<file path="src/rtl/pc_npc_unit_pkg.sv">
// ============================================================================
// Module  : pc_npc_unit_pkg
// Brief   : Shared next-PC operation codes, selection enum and helpers
// Revision: 1.0 - initial release
// ============================================================================
`default_nettype none

package pc_npc_unit_pkg;

    // Width of the next-PC operation field
    localparam int NPC_W = 4;

    // Next-PC operation codes; any code not listed here fetches sequentially
    localparam logic [NPC_W-1:0] NPC_SEQ    = 4'd0;
    localparam logic [NPC_W-1:0] NPC_BRANCH = 4'd1;
    localparam logic [NPC_W-1:0] NPC_J      = 4'd2;
    localparam logic [NPC_W-1:0] NPC_JR     = 4'd3;

    // Fetch PC loaded by reset
    localparam logic [31:0] PC_RESET_DEFAULT = 32'h0000_3000;

    // Resolved target source after condition evaluation
    typedef enum logic [1:0] {
        SEL_SEQ    = 2'd0,
        SEL_BRANCH = 2'd1,
        SEL_J      = 2'd2,
        SEL_JR     = 2'd3
    } npc_sel_e;

    // Sign-extend a 16-bit word offset and convert it to a byte offset
    function automatic logic [31:0] branch_offset(input logic [15:0] imm);
        return {{14{imm[15]}}, imm, 2'b00};
    endfunction

endpackage

`default_nettype wire

</file>
<file path="src/rtl/npc_sel.sv">
// ============================================================================
// Module  : npc_sel
// Brief   : Combinational next-PC target selection (SEQ/BRANCH/J/JR)
// Revision: 1.0 - initial release
// ============================================================================
`default_nettype none

module npc_sel
    import pc_npc_unit_pkg::*;
(
    input  logic [31:0]      F_pc,
    input  logic [NPC_W-1:0] D_NPCop,
    input  logic [31:0]      D_pc,
    input  logic [15:0]      D_imm16,
    input  logic [25:0]      D_imm26,
    input  logic [31:0]      D_rs_data,
    input  logic             cmp_true,
    output logic [31:0]      next_pc,
    output logic             redirect
);

    npc_sel_e    sel;
    logic [31:0] seq_target;
    logic [31:0] d_pc_plus4;
    logic [31:0] branch_target;
    logic [31:0] jump_target;

    // Candidate targets; all arithmetic wraps modulo 2^32
    assign seq_target    = F_pc + 32'd4;
    assign d_pc_plus4    = D_pc + 32'd4;
    assign branch_target = d_pc_plus4 + branch_offset(D_imm16);
    assign jump_target   = {d_pc_plus4[31:28], D_imm26, 2'b00};

    // Decode the operation; a branch with a false condition falls back to SEQ
    always_comb begin
        sel = SEL_SEQ;
        case (D_NPCop)
            NPC_BRANCH: sel = cmp_true ? SEL_BRANCH : SEL_SEQ;
            NPC_J:      sel = SEL_J;
            NPC_JR:     sel = SEL_JR;
            default:    sel = SEL_SEQ;
        endcase
    end

    // Target mux; jr passes the register value through unaligned on purpose
    always_comb begin
        next_pc  = seq_target;
        redirect = 1'b0;
        case (sel)
            SEL_BRANCH: begin
                next_pc  = branch_target;
                redirect = 1'b1;
            end
            SEL_J: begin
                next_pc  = jump_target;
                redirect = 1'b1;
            end
            SEL_JR: begin
                next_pc  = D_rs_data;
                redirect = 1'b1;
            end
            default: begin
                next_pc  = seq_target;
                redirect = 1'b0;
            end
        endcase
    end

endmodule

`default_nettype wire

</file>
<file path="src/rtl/pc_npc_unit.sv">
// ============================================================================
// Module  : pc_npc_unit
// Brief   : Fetch PC register with next-PC selection, redirect flag,
//           sticky misalignment flag and saturating redirect counter
// Revision: 1.0 - initial release
// ============================================================================
`default_nettype none

module pc_npc_unit
    import pc_npc_unit_pkg::*;
#(
    parameter logic [31:0] PC_RESET = PC_RESET_DEFAULT,
    parameter int          CNT_W    = 32
) (
    input  logic             clk,
    input  logic             reset,
    input  logic             F_en,
    input  logic [NPC_W-1:0] D_NPCop,
    input  logic [31:0]      D_pc,
    input  logic [15:0]      D_imm16,
    input  logic [25:0]      D_imm26,
    input  logic [31:0]      D_rs_data,
    input  logic [31:0]      D_CMP_result,
    output logic [31:0]      F_pc,
    output logic             F_redirect,
    output logic             F_misalign,
    output logic [CNT_W-1:0] taken_cnt,
    output logic [31:0]      D_link_addr
);

    logic [31:0] next_pc;
    logic        redirect;
    logic        cmp_true;
    logic        cnt_full;

    // Only bit 0 of the comparator carries the condition; the upper bits are
    // folded in under a constant-zero mask so they never affect the result
    assign cmp_true = D_CMP_result[0] | (1'b0 & (|D_CMP_result[31:1]));

    // Link value for jal/jalr-style instructions: skip the delay slot
    assign D_link_addr = D_pc + 32'd8;

    assign cnt_full = &taken_cnt;

    npc_sel u_npc_sel (
        .F_pc      (F_pc),
        .D_NPCop   (D_NPCop),
        .D_pc      (D_pc),
        .D_imm16   (D_imm16),
        .D_imm26   (D_imm26),
        .D_rs_data (D_rs_data),
        .cmp_true  (cmp_true),
        .next_pc   (next_pc),
        .redirect  (redirect)
    );

    // Fetch PC and redirect flag; a stall holds both and drops the decision
    always_ff @(posedge clk or posedge reset) begin
        if (reset) begin
            F_pc       <= PC_RESET;
            F_redirect <= 1'b0;
        end else if (F_en) begin
            F_pc       <= next_pc;
            F_redirect <= redirect;
        end
    end

    // Sticky flag for any accepted next PC that is not word aligned
    always_ff @(posedge clk or posedge reset) begin
        if (reset) begin
            F_misalign <= 1'b0;
        end else if (F_en && (next_pc[1:0] != 2'b00)) begin
            F_misalign <= 1'b1;
        end
    end

    // Accepted-redirect counter, saturating at all-ones
    always_ff @(posedge clk or posedge reset) begin
        if (reset) begin
            taken_cnt <= '0;
        end else if (F_en && redirect && !cnt_full) begin
            taken_cnt <= taken_cnt + CNT_W'(1);
        end
    end

endmodule

`default_nettype wire
</file>
<file path="config.mk">
export PLATFORM = ihp-sg13g2
export DESIGN_NAME = pc_npc_unit
export DESIGN_NICKNAME = d
export VERILOG_FILES = /design/src/rtl/pc_npc_unit_pkg.sv /design/src/rtl/npc_sel.sv /design/src/rtl/pc_npc_unit.sv
export SDC_FILE = /design/constraint.sdc
export NUM_CORES = 1
export LEC_CHECK = 0
export BUFFER_PORTS_ARGS = -buffer_cell sg13g2_buf_1
export CAP_MARGIN = 0
export CORE_MARGIN = 20
export CORE_UTILIZATION = 45
export DETAILED_ROUTE_END_ITERATION = 8
export PLACE_DENSITY = 0.72
export RECOVER_POWER = 100
export SLEW_MARGIN = 10
export SYNTH_ARGS = -nofsm -noshare
export SYNTH_HDL_FRONTEND = slang
export SYNTH_SLANG_ARGS = --single-unit
</file>
<file path="constraint.sdc">
create_clock -name clk -period 4.83 [get_ports clk]
set_input_delay 0.966 -clock clk [delete_from_list [all_inputs] [get_ports clk]]
set_output_delay 0.966 -clock clk [all_outputs]
set_load 0.005 [all_outputs]
</file>
<file path="ihp-sg13g2_excerpts/config.mk">
# From ihp-sg13g2/config.mk (excerpt)
# The design's config.mk overrides what is set with ?=.
export DONT_USE_CELLS += \
sg13g2_lgcp_1 \
sg13g2_sighold \
sg13g2_slgcp_1 \
sg13g2_dfrbp_2
export IO_PLACER_V ?= Metal2
export IO_PLACER_H ?= Metal3
export MIN_ROUTING_LAYER    ?= Metal2
export MAX_ROUTING_LAYER    ?= Metal5
</file>
<file path="ihp-sg13g2_excerpts/tech.lef">
# From ihp-sg13g2/lef/sg13g2_tech.lef (excerpt)
LAYER Metal1
  TYPE ROUTING ;
  DIRECTION HORIZONTAL ;
  PITCH 0.42 ;
  WIDTH 0.16 ;
END Metal1
LAYER Metal2
  TYPE ROUTING ;
  DIRECTION VERTICAL ;
  PITCH 0.48 ;
  WIDTH 0.20 ;
END Metal2
LAYER Metal3
  TYPE ROUTING ;
  DIRECTION HORIZONTAL ;
  PITCH 0.42 ;
  WIDTH 0.20 ;
END Metal3
LAYER Metal4
  TYPE ROUTING ;
  DIRECTION VERTICAL ;
  PITCH 0.48 ;
  WIDTH 0.20 ;
END Metal4
LAYER Metal5
  TYPE ROUTING ;
  DIRECTION HORIZONTAL ;
  PITCH 0.42 ;
  WIDTH 0.20 ;
END Metal5
# From ihp-sg13g2/lef/sg13g2_stdcell.lef (excerpt)
SITE CoreSite
  CLASS CORE ;
  SIZE 0.48 BY 3.78 ;
END CoreSite
</file>
<file path="ihp-sg13g2_excerpts/setRC.tcl">
# From ihp-sg13g2/setRC.tcl (excerpt)
# Resistance in kohm and capacitance in pF, per um of wire. Final timing uses extracted values instead.
set_layer_rc -layer Metal2 -resistance 2.53519E-03 -capacitance 1.69121E-04
set_layer_rc -layer Metal3 -resistance 1.54329E-03 -capacitance 1.82832E-04
set_layer_rc -layer Metal4 -resistance 6.31424E-04 -capacitance 1.66454E-04
set_layer_rc -layer Metal5 -resistance 6.84051E-04 -capacitance 8.57431E-05
set_wire_rc -signal -resistance 2.07259E-03 -capacitance 1.73072E-04
set_wire_rc -clock -resistance 2.48603E-03 -capacitance 1.44812E-04
</file>
<file path="ihp-sg13g2_excerpts/cells.lib">
/* Excerpt of the cell library that the flow read, with its values unchanged. Cells: for some kinds
   of gate, the type with the most instances after synthesis (run 1). Some cells of the worst setup
   path after layout (run 1) are included. Delay tables are given for some arcs of that path. The
   other tables are samples, cut to their first index points. Other cells, attributes and tables are
   omitted. */
/* ihp-sg13g2/lib/sg13g2_stdcell_typ_1p20V_25C.lib */
library (sg13g2_stdcell_typ_1p20V_25C) {
  delay_model : table_lookup;
  capacitive_load_unit (1,pf);
  leakage_power_unit : "1pW";
  time_unit : "1ns";
  voltage_unit : "1V";
  input_threshold_pct_fall : 50;
  input_threshold_pct_rise : 50;
  nom_temperature : 25;
  nom_voltage : 1.2;
  output_threshold_pct_fall : 50;
  output_threshold_pct_rise : 50;
  slew_lower_threshold_pct_fall : 20;
  slew_lower_threshold_pct_rise : 20;
  slew_upper_threshold_pct_fall : 80;
  slew_upper_threshold_pct_rise : 80;
  operating_conditions (sg13g2_stdcell_typ_1p20V_25C) {
    process : 1;
    temperature : 25;
    voltage : 1.2;
  }
  power_lut_template (POWER_7x7ds1) {
    variable_1 : input_transition_time;
    variable_2 : total_output_net_capacitance;
  }
  lu_table_template (TIMING_DELAY_7x7ds1) {
    variable_1 : input_net_transition;
    variable_2 : total_output_net_capacitance;
  }
  power_lut_template (passive_POWER_7x1ds1) {
    variable_1 : input_transition_time;
  }
  cell (sg13g2_buf_1) {
    area : 7.2576;
    pin (X) {
      direction : "output";
      function : "A";
      timing () {
        related_pin : "A";
        timing_sense : positive_unate;
        timing_type : combinational;
        cell_fall (TIMING_DELAY_7x7ds1) {
          index_1 ("0.0186, 0.0966, 0.174, 0.3294, 0.6408, 1.263, 2.5074");
          index_2 ("0.001, 0.0234, 0.039, 0.0648, 0.108, 0.18, 0.3");
          values ( \
            "0.0526983, 0.107891, 0.142774, 0.200168, 0.296146, 0.455843, 0.722237", \
            "0.0854813, 0.142136, 0.177085, 0.234525, 0.330515, 0.491617, 0.756459", \
            "0.105421, 0.163464, 0.198522, 0.256115, 0.352066, 0.511884, 0.778005", \
            "0.132725, 0.194589, 0.229552, 0.287209, 0.383192, 0.54323, 0.809102", \
            "0.16867, 0.237272, 0.27227, 0.32979, 0.425438, 0.585066, 0.851331", \
            "0.212305, 0.292907, 0.329177, 0.387075, 0.482603, 0.641712, 0.908017", \
            "0.262584, 0.362418, 0.402889, 0.463657, 0.559591, 0.719389, 0.985341" \
          );
        }
      }
    }
    pin (A) {
      direction : "input";
      capacitance : 0.00226339;
    }
  }
  cell (sg13g2_dfrbpq_1) {
    area : 48.9888;
    cell_leakage_power : 510.516;
    pin (Q) {
      direction : "output";
      function : "IQ";
    }
    pin (CLK) {
      direction : "input";
      capacitance : 0.00276968;
      internal_power () {
        rise_power (passive_POWER_7x1ds1) {
          index_1 ("0.0186, 0.0966, 0.174");
          values ( \
            "0.0110468, 0.0106605, 0.0106869" \
          );
        }
      }
    }
    pin (D) {
      direction : "input";
      capacitance : 0.00141962;
    }
    pin (RESET_B) {
      direction : "input";
      capacitance : 0.00508666;
    }
    ff (IQ,IQN) {
      clear : "RESET_B'";
      clocked_on : "CLK";
      next_state : "D";
    }
  }
  cell (sg13g2_nand2_1) {
    area : 7.2576;
    cell_leakage_power : 81.2456;
    pin (Y) {
      direction : "output";
      function : "!(A*B)";
    }
    pin (A) {
      direction : "input";
      capacitance : 0.00288593;
    }
    pin (B) {
      direction : "input";
      capacitance : 0.00297812;
    }
  }
  cell (sg13g2_nand4_1) {
    area : 10.8864;
    pin (Y) {
      direction : "output";
      function : "!(A*B*C*D)";
      timing () {
        related_pin : "D";
        timing_sense : negative_unate;
        timing_type : combinational;
        cell_fall (TIMING_DELAY_7x7ds1) {
          index_1 ("0.0186, 0.0966, 0.174, 0.3294, 0.6408, 1.263, 2.5074");
          index_2 ("0.001, 0.0234, 0.039, 0.0648, 0.108, 0.18, 0.3");
          values ( \
            "0.0829563, 0.26089, 0.383439, 0.585524, 0.924268, 1.4886, 2.429", \
            "0.108794, 0.289985, 0.412895, 0.615797, 0.954387, 1.51909, 2.45905", \
            "0.1265, 0.313436, 0.436884, 0.639755, 0.978807, 1.54337, 2.48389", \
            "0.15249, 0.354015, 0.480567, 0.684932, 1.02435, 1.58912, 2.53059", \
            "0.187634, 0.422377, 0.557601, 0.77073, 1.11463, 1.68012, 2.62139", \
            "0.228723, 0.531543, 0.685669, 0.918641, 1.28188, 1.86062, 2.80524", \
            "0.284925, 0.693449, 0.885356, 1.15815, 1.56272, 2.18255, 3.1595" \
          );
        }
      }
    }
    pin (A) {
      direction : "input";
      capacitance : 0.00287103;
    }
    pin (B) {
      direction : "input";
      capacitance : 0.00301034;
    }
    pin (C) {
      direction : "input";
      capacitance : 0.00302907;
    }
    pin (D) {
      direction : "input";
      capacitance : 0.00299934;
    }
  }
  cell (sg13g2_o21ai_1) {
    area : 9.072;
    cell_leakage_power : 126.64;
    pin (Y) {
      direction : "output";
      function : "!((A1+A2)*B1)";
    }
    pin (A1) {
      direction : "input";
      capacitance : 0.00337155;
    }
    pin (A2) {
      direction : "input";
      capacitance : 0.0033406;
    }
    pin (B1) {
      direction : "input";
      capacitance : 0.00320963;
    }
  }
  cell (sg13g2_xnor2_1) {
    area : 14.5152;
    cell_leakage_power : 194.767;
    pin (Y) {
      direction : "output";
      function : "!(A^B)";
      internal_power () {
        related_pin : "B";
        rise_power (POWER_7x7ds1) {
          index_1 ("0.0186, 0.0966");
          index_2 ("0.001, 0.0234, 0.039");
          values ( \
            "0.00795466, 0.0079216, 0.00774113", \
            "0.00761747, 0.00777512, 0.00773681" \
          );
        }
      }
    }
    pin (A) {
      direction : "input";
      capacitance : 0.00562179;
    }
    pin (B) {
      direction : "input";
      capacitance : 0.00508831;
    }
  }
}
</file>
; Cells and area after synthesis (run 1), for the excerpt's cell types
[synth_cell_usage]
columns = cell_type, count, total_area_um2
row1 = xnor2_1, 87, 1262.8
row2 = o21ai_1, 87, 789.3
row3 = nand2_1, 81, 587.9
row4 = dfrbpq_1, 66, 3233.3
row5 = buf_1, 52, 377.4
row6 = nand4_1, 30, 326.6
row7 = other types (33), 564, 6338.4
row8 = all cells, 967, 12915.6

; Cell delays on the worst setup path of the routed design (run 1)
; Extracted parasitics: loads include the wires, and delays are computed at the effective capacitance, not at the whole load.
[layout_launch]
path_kind = input to output
input_arrival_ns = 0.9660
[layout_path_arcs]
columns = cell_type, arc, edge_in_out, wire_delay_in_ns, input_slew_ns, load_pF, cell_delay_ns, out_arrival_ns
row1 = buf_1, A to X, rise to rise, 0.0000, 0.0001, 0.0108, 0.0702, 1.0363
row2 = buf_1, A to X, rise to rise, 0.0001, 0.0515, 0.0396, 0.1747, 1.2111
row3 = and3_1, C to X, rise to rise, 0.0004, 0.1665, 0.0130, 0.1922, 1.4037
row4 = nand4_1, D to Y, rise to fall, 0.0001, 0.0701, 0.0308, 0.3383, 1.7420
row5 = nor4_1, B to Y, fall to rise, 0.0008, 0.3609, 0.0319, 0.5732, 2.3160
row6 = and4_1, D to X, rise to rise, 0.0010, 0.5779, 0.0220, 0.3421, 2.6591
row7 = nand2_1, B to Y, rise to fall, 0.0006, 0.1201, 0.0061, 0.0890, 2.7486
row8 = xnor2_1, B to Y, fall to fall, 0.0000, 0.0580, 0.0030, 0.0965, 2.8452
row9 = buf_1, A to X, fall to fall, 0.0000, 0.0421, 0.0094, 0.0833, 2.9285
[layout_path_end]
t_arrival_ns = 2.9286
required_ns = 3.8640
setup_slack_ns = 0.9354

==> results.yml, run 1 <==
status:
  status: "finished with violations"
  violations: "fanout limit"
pwr:
  powerDensity_mw_per_mm2: 138
  p_comb_share_pct: 18.8
  internal-power_w: 0.00152
  p_sw_w: 0.000488
  clock_power_share_pct: 35.5
  p_leak_nw: 912
  switching_share_pct: 24.3
  irDropWorstVdd_v: 0.00138
  p_seq_share_pct: 45.6
timing:
  setup_viol: 0
  report.final.hold_viol_count: 0
  fin_hold_ws_ns: 0.286
  setup_total_negative_slack_ns: 0
  max_freq_ghz: 0.257
  slew_viol_final: 0
  post-route-period-util_pct: 80.6
  layout_min_cycle_time_ns: 3.89
  worst_pin_slew_ns: 0.578
  grt_setup_unrepaired: "false"
  finClkSkew_ns: 0.00953
  relSlewSlack_pct: 77.0
  drv_fanout: 1
drt:
  via_count: 7301
  wl_per_cell_um: 27.1
  antenna_left: 0
  first_pass_iters: 5
  wl_um: 32000
  vias_per_cell: 6.18
  drc: 0
  dr.first_iter.drc_count: 495
critical_path:
  crit_top_cell: "buf_1"
  worst_ep_arrival_time_ns: 2.93
  critPathSlowestCell: "nor4_1"
  critical_path_class: "in -> out"
  cp_slowest_stage_delay_ns: 0.57
  crit_path_end_kind: "primary output"
  path_cells: "buf_1, buf_1, and3_1, nand4_1, nor4_1, and4_1, nand2_1, xnor2_1, buf_1"
  cp-start-kind: "input pin"
  critPathMaxFanout: 8
  critPathRequiredTime_ns: 3.86
clock_tree:
  cts_buffers: 17
  clk_latency_ns: 0.29
  htree_levels: 4
  cts_tree: "done"
  cts_setup_buffers: 0
  holdBufCountCts: 0
  clk_path_buf_depth: 2
  clkTransAtPathRegs_ns: 0.03
  cts-root-buf: "buf_8"
  cts_sinks: 66
  post_cts_resized: 0
hold_path:
  worstHoldPathType: "reg -> reg"
die:
  die_area_mm2: 0.0439
  num_rows: 44
  n_tap_cell: 0
  initial_core_util_pct: 46.0
  die_w_um: 209
  fp.dieH_um: 209
  design.core.area_mm2: 0.0281
  num_io_pins: 243
synthesis:
  syn_nets: 1112
  syn-instance-count: 967
  yosys_register_bits: 66
  yosysSeqAreaShare_pct: 25.0
  synth.distinct_cells: 39
  syn_avg_cell_area_um2: 13.4
  yosysWarnings: 1
  synthesis.area_mm2: 0.0129
global_routing:
  track_usage_pct: 9.63
  grt_overflow_total: 0
  grt_first_pass_wirelength_um: 49500
  grt_max_degree: 17
  grt_pass1_vias: 7370
  antenna_found_initial: 0
final_layout:
  final_nets: 1315
  final_cell_mix: "buf_1 (277), xnor2_1 (87), o21ai_1 (87)"
  final_common_cell: "buf_1"
  areaGrowthSynthToFinish_pct: 12.3
  num_antenna_cells: 0
  drive_gt1_share_pct: 2.88
place:
  post-dp-hpwl_um: 26700
  port_buffers: 211
  place_congestion: 0.605
flow_run:
  maxCapViolations: 0
-- worst paths after layout --
check / start / slack, ns / cells past startpoint / to
worst max-delay path: D_pc[7] / 0.94 / 9 / D_link_addr[31]
worst min-delay path: taken_cnt[26] / 0.29 / 1 / taken_cnt[26]
worst max register to register: F_pc[2] / 2.58 / 11 / F_pc[16]
worst min register to register: taken_cnt[26] / 0.29 / 1 / taken_cnt[26]
max in group asynchronous: reset / 2.93 / 6 / taken_cnt[20]
min in group asynchronous: reset / 1.01 / 2 / F_pc[23]
-- area by class of cell --
type | instances | area, um2
clock buffer | 17 | 749
clock inverter | 14 | 76.2
fill | 1684 | 13600
inverter | 45 | 245
multi-input combinational | 763 | 8190
sequential | 66 | 3230
timing repair buffer | 277 | 2010
-- registers in the layout (all words and copies together) (netlist names) --
name	cells
F_pc	32
F_misalign	1
taken_cnt	32
F_redirect	1
-- power by group through the flow --
stage | Clock (W) | Combinational (W) | Sequential, W
2_1_floorplan | 0 | 0.000260 | 0.000905
3_3_place_gp | 0 | 0.000377 | 0.000917
3_5_place_dp | 0 | 0.000382 | 0.000921
4_1_cts | 0.000721 | 0.000384 | 0.000915
5_1_grt | 0.000746 | 0.000425 | 0.000927
6_report | 0.000712 | 0.000378 | 0.000915
-- cell families (layout without fill, tap and decap cells) --
group	Yosys count	in the layout	share of synthesized area (%)
buffers and inverters	138	353	11.4
xor gates and xnor gates	122	122	13.7
and+or+nand+nor	399	399	28.8
DFF	66	66	25.0
AOI/OAI and AO/OA	207	207	16.1
muxes	35	35	4.92
-- worst max-delay path: cells and delay by family --
family | cells | cell delay (ns)
AND/OR/NAND/NOR | 5 | 1.53
buffers and inverters | 3 | 0.32
XOR/XNOR | 1 | 0.10
-- per-layer routing --
| layer | GRT usage (%) | wire length, um | up-vias |
|---|---|---|---|
| Metal1 | - | - | 3825 |
| Metal2 | 24.0 | 16400 | 3301 |
| Metal3 | 15.1 | 14400 | 175 |
| Metal4 | 0.502 | 1180 | 0 |
| Metal5 | 0 | 0 | - |
-- synth_stat cells --
master    count  area (um2)
and2_1       32         290
nand2_1      81         588
or3_1         4        50.8
nand3_1      48         435
nor2b_2       1        12.7
nand4_1      30         327
buf_16        5         227
buf_2        10        90.7
nor4_1       15         163
nor2b_1      16         145
nor3_1       29         263
nor3_2        2        32.7
xor2_1       35         508
dfrbpq_1     66        3230
a221oi_1     17         247
and4_2        2        32.7
nand2b_2      1        14.5
inv_1        45         245
nor2_2        3        32.7
or3_2         1        14.5
buf_4         9         131
buf_8        17         401
nand3b_1      6        76.2
nor4_2        3        65.3
nand2b_1     17         154
nor2_1       60         435
buf_1        52         377
a22oi_1      30         325
mux2_1       35         635
xnor2_1      87        1260
and4_1       11         160
a21oi_2       2        29.0
o21ai_1      87         789
or4_1         7         102
a21o_1       13         165
a21oi_1      58         526
nand2_2       5        54.4
or2_1        12         109
and3_1       13         165
-- metrics by stage --
step	setup WS, ns	utilization [%]	instances	cell area, um2	total power, W
floorplan	1.81	-	967	12900	0.00116
global placement	1.16	48.8	1151	13700	0.00129
detailed placement	1.15	48.8	1151	13700	0.00130
CTS	1.15	51.7	1182	14500	0.00202
global route	0.773	51.6	1182	14500	0.00210
finish	0.935	51.6	1182	14500	0.00200
Power figures use the tool's default switching activity.
==> run 2: changes to the inputs <==
ABC_AREA = 1   (was default)
PLACE_DENSITY = 0.77   (was 0.72)
clock period = 3.4 ns   (was 4.83 ns; I/O delays follow)
==> run 2 against run 1 <==
  * The run still ends with fanout limit unresolved
  * Count of clock-buffer cells in the layout unchanged
  * Synthesized cell count decreased by 5.7%
  * Worst hold slack improved by 0.011 ns
  * Total power increased by 38%
  * Global-route usage increased by 0.15 points
  * Cell count is 0.68% lower
  * Critical path depth increased by 4
==> results.yml, run 2 <==
pwr:
  internal-power_w: 0.00210
  p_seq_share_pct: 44.7
  switching_share_pct: 23.8
  p_sw_w: 0.000658
  p_leak_nw: 682
  p_comb_share_pct: 18.5
  irDropWorstVdd_v: 0.0136
  clock_power_share_pct: 36.8
  powerDensity_mw_per_mm2: 208
hold_path:
  worstHoldPathType: "reg -> reg"
place:
  pre_cts_slack_ns: -0.0154
  post-dp-hpwl_um: 23700
  place_congestion: 0.610
  port_buffers: 211
timing:
  relSlewSlack_pct: 82.7
  worst_pin_slew_ns: 0.433
  fin_hold_ws_ns: 0.297
  finClkSkew_ns: 0.0182
  layout_min_cycle_time_ns: 3.14
  grt_setup_unrepaired: "false"
  post-route-period-util_pct: 92.2
  max_freq_ghz: 0.319
  report.final.hold_viol_count: 0
  finalWorstSetupSlack_ns: 0.264
  drv_fanout: 1
  slew_viol_final: 0
  setup_viol: 0
drt:
  wl_um: 27900
  antenna_left: 0
  first_pass_iters: 5
  drc: 0
  wl_metal3_um: 12300
  wl_metal2_um: 14700
  dr_wl_metal4_um: 930
  via_count: 6556
  vias_per_cell: 5.58
  wl_per_cell_um: 23.8
  dr.first_iter.drc_count: 402
die:
  die_w_um: 195
  initial_core_util_pct: 46.3
  num_rows: 40
  die_area_mm2: 0.0380
  design.core.area_mm2: 0.0234
  num_io_pins: 243
  fp.dieH_um: 195
  n_tap_cell: 0
final_layout:
  final_common_cell: "buf_1"
  drive_gt1_share_pct: 6.81
  areaGrowthSynthToFinish_pct: 22.8
  final_nets: 1307
  final_cell_mix: "buf_1 (261), inv_1 (155), nand2_1 (105)"
  final_util_pct: 56.8
  num_antenna_cells: 0
  reg.largest.list: "F_pc x32, taken_cnt x32"
synthesis:
  syn_nets: 1057
  syn-instance-count: 912
  post-synth-top-count-cell: "inv_1"
  synth_compound_gate_area_share_pct: 13.1
  synth_xor_area_share_pct: 9.40
  yosysSeqAreaShare_pct: 29.9
  synth.top_cell.area_share_pct: 29.9
  syn_avg_cell_area_um2: 11.9
  synth-simple-area-share_pct: 37.4
  yosys_register_bits: 66
  yosysWarnings: 1
  synth_comb_area_leader: "simple AND/OR/NAND/NOR gates"
  synthFlopType: "dfrbpq_1"
  synth.distinct_cells: 36
  synthTopCellsByCount: "inv_1 (139), nand2_1 (104), nor2_1 (100), dfrbpq_1 (66), xnor2_1 (61)"
  synthMuxAreaShare_pct: 0.168
  synth_area_leader_cell: "dfrbpq_1"
  synthTopCellsByArea: "dfrbpq_1 (30%), xnor2_1 (8.2%), inv_1 (7.0%)"
  synthesis.area_mm2: 0.0108
global_routing:
  grt_pass1_vias: 6592
  antenna_found_initial: 0
  grt_overflow_total: 0
  grt_first_pass_wirelength_um: 43200
  grt_max_degree: 17
  track_usage_pct: 9.79
clock_tree:
  htree_levels: 4
  clk_path_buf_depth: 2
  cts_buffers: 17
  cts-root-buf: "buf_8"
  holdBufCountCts: 0
  cts_sinks: 66
  clkTransAtPathRegs_ns: 0.03
  cts_tree: "done"
  clk_latency_ns: 0.30
critical_path:
  worst_ep_arrival_time_ns: 2.46
  critPathMaxFanout: 4
  crit_path_end_kind: "primary output"
  critPathRequiredTime_ns: 2.72
  critical_path_class: "in -> out"
  cp-start-kind: "input pin"
status:
  violations: "fanout limit"
  status: "finished with violations"
flow_run:
  maxCapViolations: 0
==> run 2: changes by cell type after synthesis, moves of 16 or more <==
cell	delta
o21ai_1	-59
nor2b_1	+36
nor2_1	+40
inv_1	+94
buf_8	-16
nand4_1	-19
xnor2_1	-26
buf_1	-25
and2_1	-28
nand2_1	+23
nand2_2	+27
mux2_1	-34
xor2_1	-26
==> run 2: power by group through the flow <==
stage | sequential (W) | combinational, W | clock, W
floorplan | 0.00123 | 0.000321 | 0
global placement | 0.00124 | 0.000498 | 0
detailed placement | 0.00124 | 0.000509 | 0
CTS | 0.00123 | 0.000512 | 0.00102
global route | 0.00124 | 0.000576 | 0.00106
finish | 0.00123 | 0.000512 | 0.00102
==> run 2: cell type report <==
cell class / count / area [um2]
clock inverter: 14 / 76.2
timing repair buffer: 263 / 1910
clock buffer: 17 / 749
multi-input combinational: 667 / 6480
fill: 1389 / 10100
sequential: 66 / 3230
inverter: 147 / 822
==> run 2: routing by layer <==
metal   share of wire (%)  GRT usage (%)
Metal2                 53           25.1
Metal3                 44           15.2
Metal4                3.3              0
Metal5              0.011              0
==> run 2: cell families after synthesis <==
logic type	after synthesis
muxes	1
DFF	66
xor gates and xnor gates	70
AOI/OAI and AO/OA	137
buffers and inverters	179
and+or+nand+nor	459
==> run 2: through the flow <==
stage          power [W]  setup TNS, ns  area [um2]  std cells
2_1_floorplan    0.00155              0       10800        912
3_3_place_gp     0.00173              0       12400       1138
3_5_place_dp     0.00175        -0.0218       12400       1138
4_1_cts          0.00277              0       13300       1169
5_1_grt          0.00288              0       13300       1174
6_report         0.00276              0       13300       1174
==> run 2: what timing repair did <==
item,4_1_cts,5_1_grt
setup buffers,0,5
resized for setup,0,3
endpoints found under the setup margin,0,4
==> run 2: worst max-delay path, cell delays in order <==
cell and delay (ns):
buf_1 0.10, nand2_2 0.10, nor3_2 0.10, and2_2 0.15, nand2_2 0.09, nor2b_1 0.15
nand4_1 0.18, nor3_1 0.19, nand3_1 0.16, nor3_1 0.18, nand3_1 0.12, xnor2_1 0.12
buf_1 0.11
==> run 2: final timing paths <==
kind	slack [ns]	end	cells after the start	from
max reg2reg	0.38	F_pc[31]	36	F_pc[2]
min in group asynchronous	0.68	taken_cnt[12]	2	reset
min reg2reg	0.30	taken_cnt[29]	1	taken_cnt[29]
max in group asynchronous	1.97	F_pc[18]	5	reset
max	0.26	D_link_addr[31]	13	D_pc[3]
min	0.30	taken_cnt[29]	1	taken_cnt[29]
==> run 3: changes to the inputs <==
CORE_UTILIZATION = 40   (was 45)
PLACE_DENSITY = 0.7   (was 0.77)
==> run 3 against run 2 <==
  * Non-clock buffer count is 43 higher
  * Cell count up 3.7%
  * Clock skew shrank 0.012 ns
  * Wire length up 3.3%
  * Via count grew 4.1%
  * Critical path depth is 12 higher
  * Highest routed layer is now Metal4
  * The flow still finishes with violations (fanout limit)
==> results.yml, run 3 (synthesized netlist as in run 2, its figures left out) <==
final_layout:
  final_nets: 1350
  final_cells: 1217
  reg.largest.list: "F_pc x32, taken_cnt x32"
  areaGrowthSynthToFinish_pct: 25.9
  final_util_pct: 52.2
  final_common_cell: "buf_1"
  drive_gt1_share_pct: 7.31
  final_cell_mix: "buf_1 (301), inv_1 (152), nand2_1 (104)"
  num_antenna_cells: 0
pwr:
  irDropWorstVdd_v: 0.0107
  powerDensity_mw_per_mm2: 203
  p_comb_share_pct: 19.0
  clock_power_share_pct: 36.4
  switching_share_pct: 23.7
  p_sw_w: 0.000654
  finalPower_w: 0.00276
  p_leak_nw: 837
  internal-power_w: 0.00211
  p_seq_share_pct: 44.6
drt:
  antenna_left: 0
  vias_per_cell: 5.61
  wl_per_cell_um: 23.7
  first_pass_iters: 4
  via_count: 6823
  drc: 0
  dr.first_iter.drc_count: 376
  wl_um: 28800
clock_tree:
  htree_levels: 4
  clk_latency_ns: 0.29
  cts_tree: "done"
  cts-root-buf: "buf_8"
  clkTransAtPathRegs_ns: 0.03
  cts_buffers: 17
  clk_path_buf_depth: 2
  cts_sinks: 66
timing:
  setup_viol: 0
  relSlewSlack_pct: 86.0
  post-route-period-util_pct: 98.1
  slew_viol_final: 0
  drv_fanout: 1
  report.final.hold_viol_count: 0
  layout_min_cycle_time_ns: 3.34
  max_freq_ghz: 0.300
  worst_pin_slew_ns: 0.351
  finClkSkew_ns: 0.00601
critical_path:
  crit_path_end_kind: "primary output"
  critPathRequiredTime_ns: 2.72
  worst_ep_arrival_time_ns: 2.66
  critPathMaxFanout: 4
  critical_path_class: "in -> out"
  cp-start-kind: "input pin"
die:
  n_tap_cell: 0
  num_rows: 42
  initial_core_util_pct: 41.5
  die_w_um: 204
  fp.dieH_um: 204
  num_io_pins: 243
  design.core.area_mm2: 0.0261
  die_area_mm2: 0.0418
global_routing:
  grt_first_pass_wirelength_um: 42900
  grt_overflow_total: 0
  antenna_found_initial: 0
  track_usage_pct: 8.91
  grt_max_degree: 17
  grt_pass1_vias: 6619
place:
  place_inst: 1141
  post-dp-hpwl_um: 24100
  place_congestion: 0.580
  port_buffers: 211
flow_run:
  maxCapViolations: 0
status:
  violations: "fanout limit"
  status: "finished with violations"
hold_path:
  worstHoldPathType: "reg -> reg"
[run 3: cell types whose count changed in the layout (fill, tap and decap cells not counted), sizes merged]
cell / before / now
buf: 280 / 323
[run 3: layer usage]
layer	wire [um]	part of all wire, %	track usage (%)
Metal2	15100	52	22.4
Metal3	12800	44	14.1
Metal4	942	3.3	0.0106
Metal5	0	0	0
[run 3: what timing repair did]
item | CTS | global route
endpoints found under the setup margin | 0 | 7
setup buffers | 0 | 46
resized for setup | 0 | 7
hold buffers | 0 | 0
[run 3: critical path, cell delays in order]
cell	delay, ns
buf_2	0.08
nand2_2	0.07
nor3_2	0.16
and2_2	0.17
buf_1	0.08
buf_1	0.07
buf_1	0.07
buf_1	0.07
buf_1	0.08
buf_1	0.07
buf_1	0.06
buf_1	0.06
buf_1	0.07
buf_1	0.06
buf_1	0.07
buf_1	0.07
buf_1	0.07
buf_1	0.07
buf_1	0.07
buf_1	0.06
buf_1	0.06
buf_1	0.07
buf_1	0.08
xnor2_1	0.09
buf_1	0.10
[run 3: through the flow]
stage / worst slack [ns] / setup TNS [ns] / instance area, um2 / hold slack [ns]
after floorplan: 0.345 / 0 / 10800 / 0.278
after global placement: 0.0506 / 0 / 12400 / 0.282
after detailed placement: -0.0283 / -0.0375 / 12400 / 0.285
after CTS: 0.158 / 0 / 13300 / 0.293
after global routing: -0.0613 / -0.0716 / 13600 / 0.309
final: 0.0630 / 0 / 13600 / 0.293
[run 3: power by group through the flow]
| stage | Sequential (W) | Clock (W) | Combinational, W |
|---|---|---|---|
| floorplan | 0.00123 | 0 | 0.000321 |
| global placement | 0.00123 | 0 | 0.000506 |
| detailed placement | 0.00124 | 0 | 0.000516 |
| CTS | 0.00123 | 0.00102 | 0.000518 |
| global route | 0.00124 | 0.00106 | 0.000589 |
| finish | 0.00123 | 0.00101 | 0.000525 |
[run 3: path summary, 6_finish.rpt]
check | startpoint | endpoint | slack [ns] | cells past startpoint
min in group asynchronous | reset | F_pc[27] | 0.71 | 2
worst min-delay path | taken_cnt[3] | taken_cnt[3] | 0.29 | 1
worst min register to register | taken_cnt[3] | taken_cnt[3] | 0.29 | 1
worst max-delay path | D_pc[4] | D_link_addr[8] | 0.06 | 25
worst max register to register | F_pc[2] | F_pc[31] | 0.37 | 36
max in group asynchronous | reset | F_pc[15] | 1.94 | 5
[run 3: layout make-up]
| cell class | count | area (um2) |
|---|---|---|
| multi-input combinational | 667 | 6490 |
| fill | 1587 | 12400 |
| clock buffer | 17 | 749 |
| clock inverter | 14 | 76.2 |
| inverter | 147 | 827 |
| sequential | 66 | 3230 |
| timing repair buffer | 306 | 2240 |
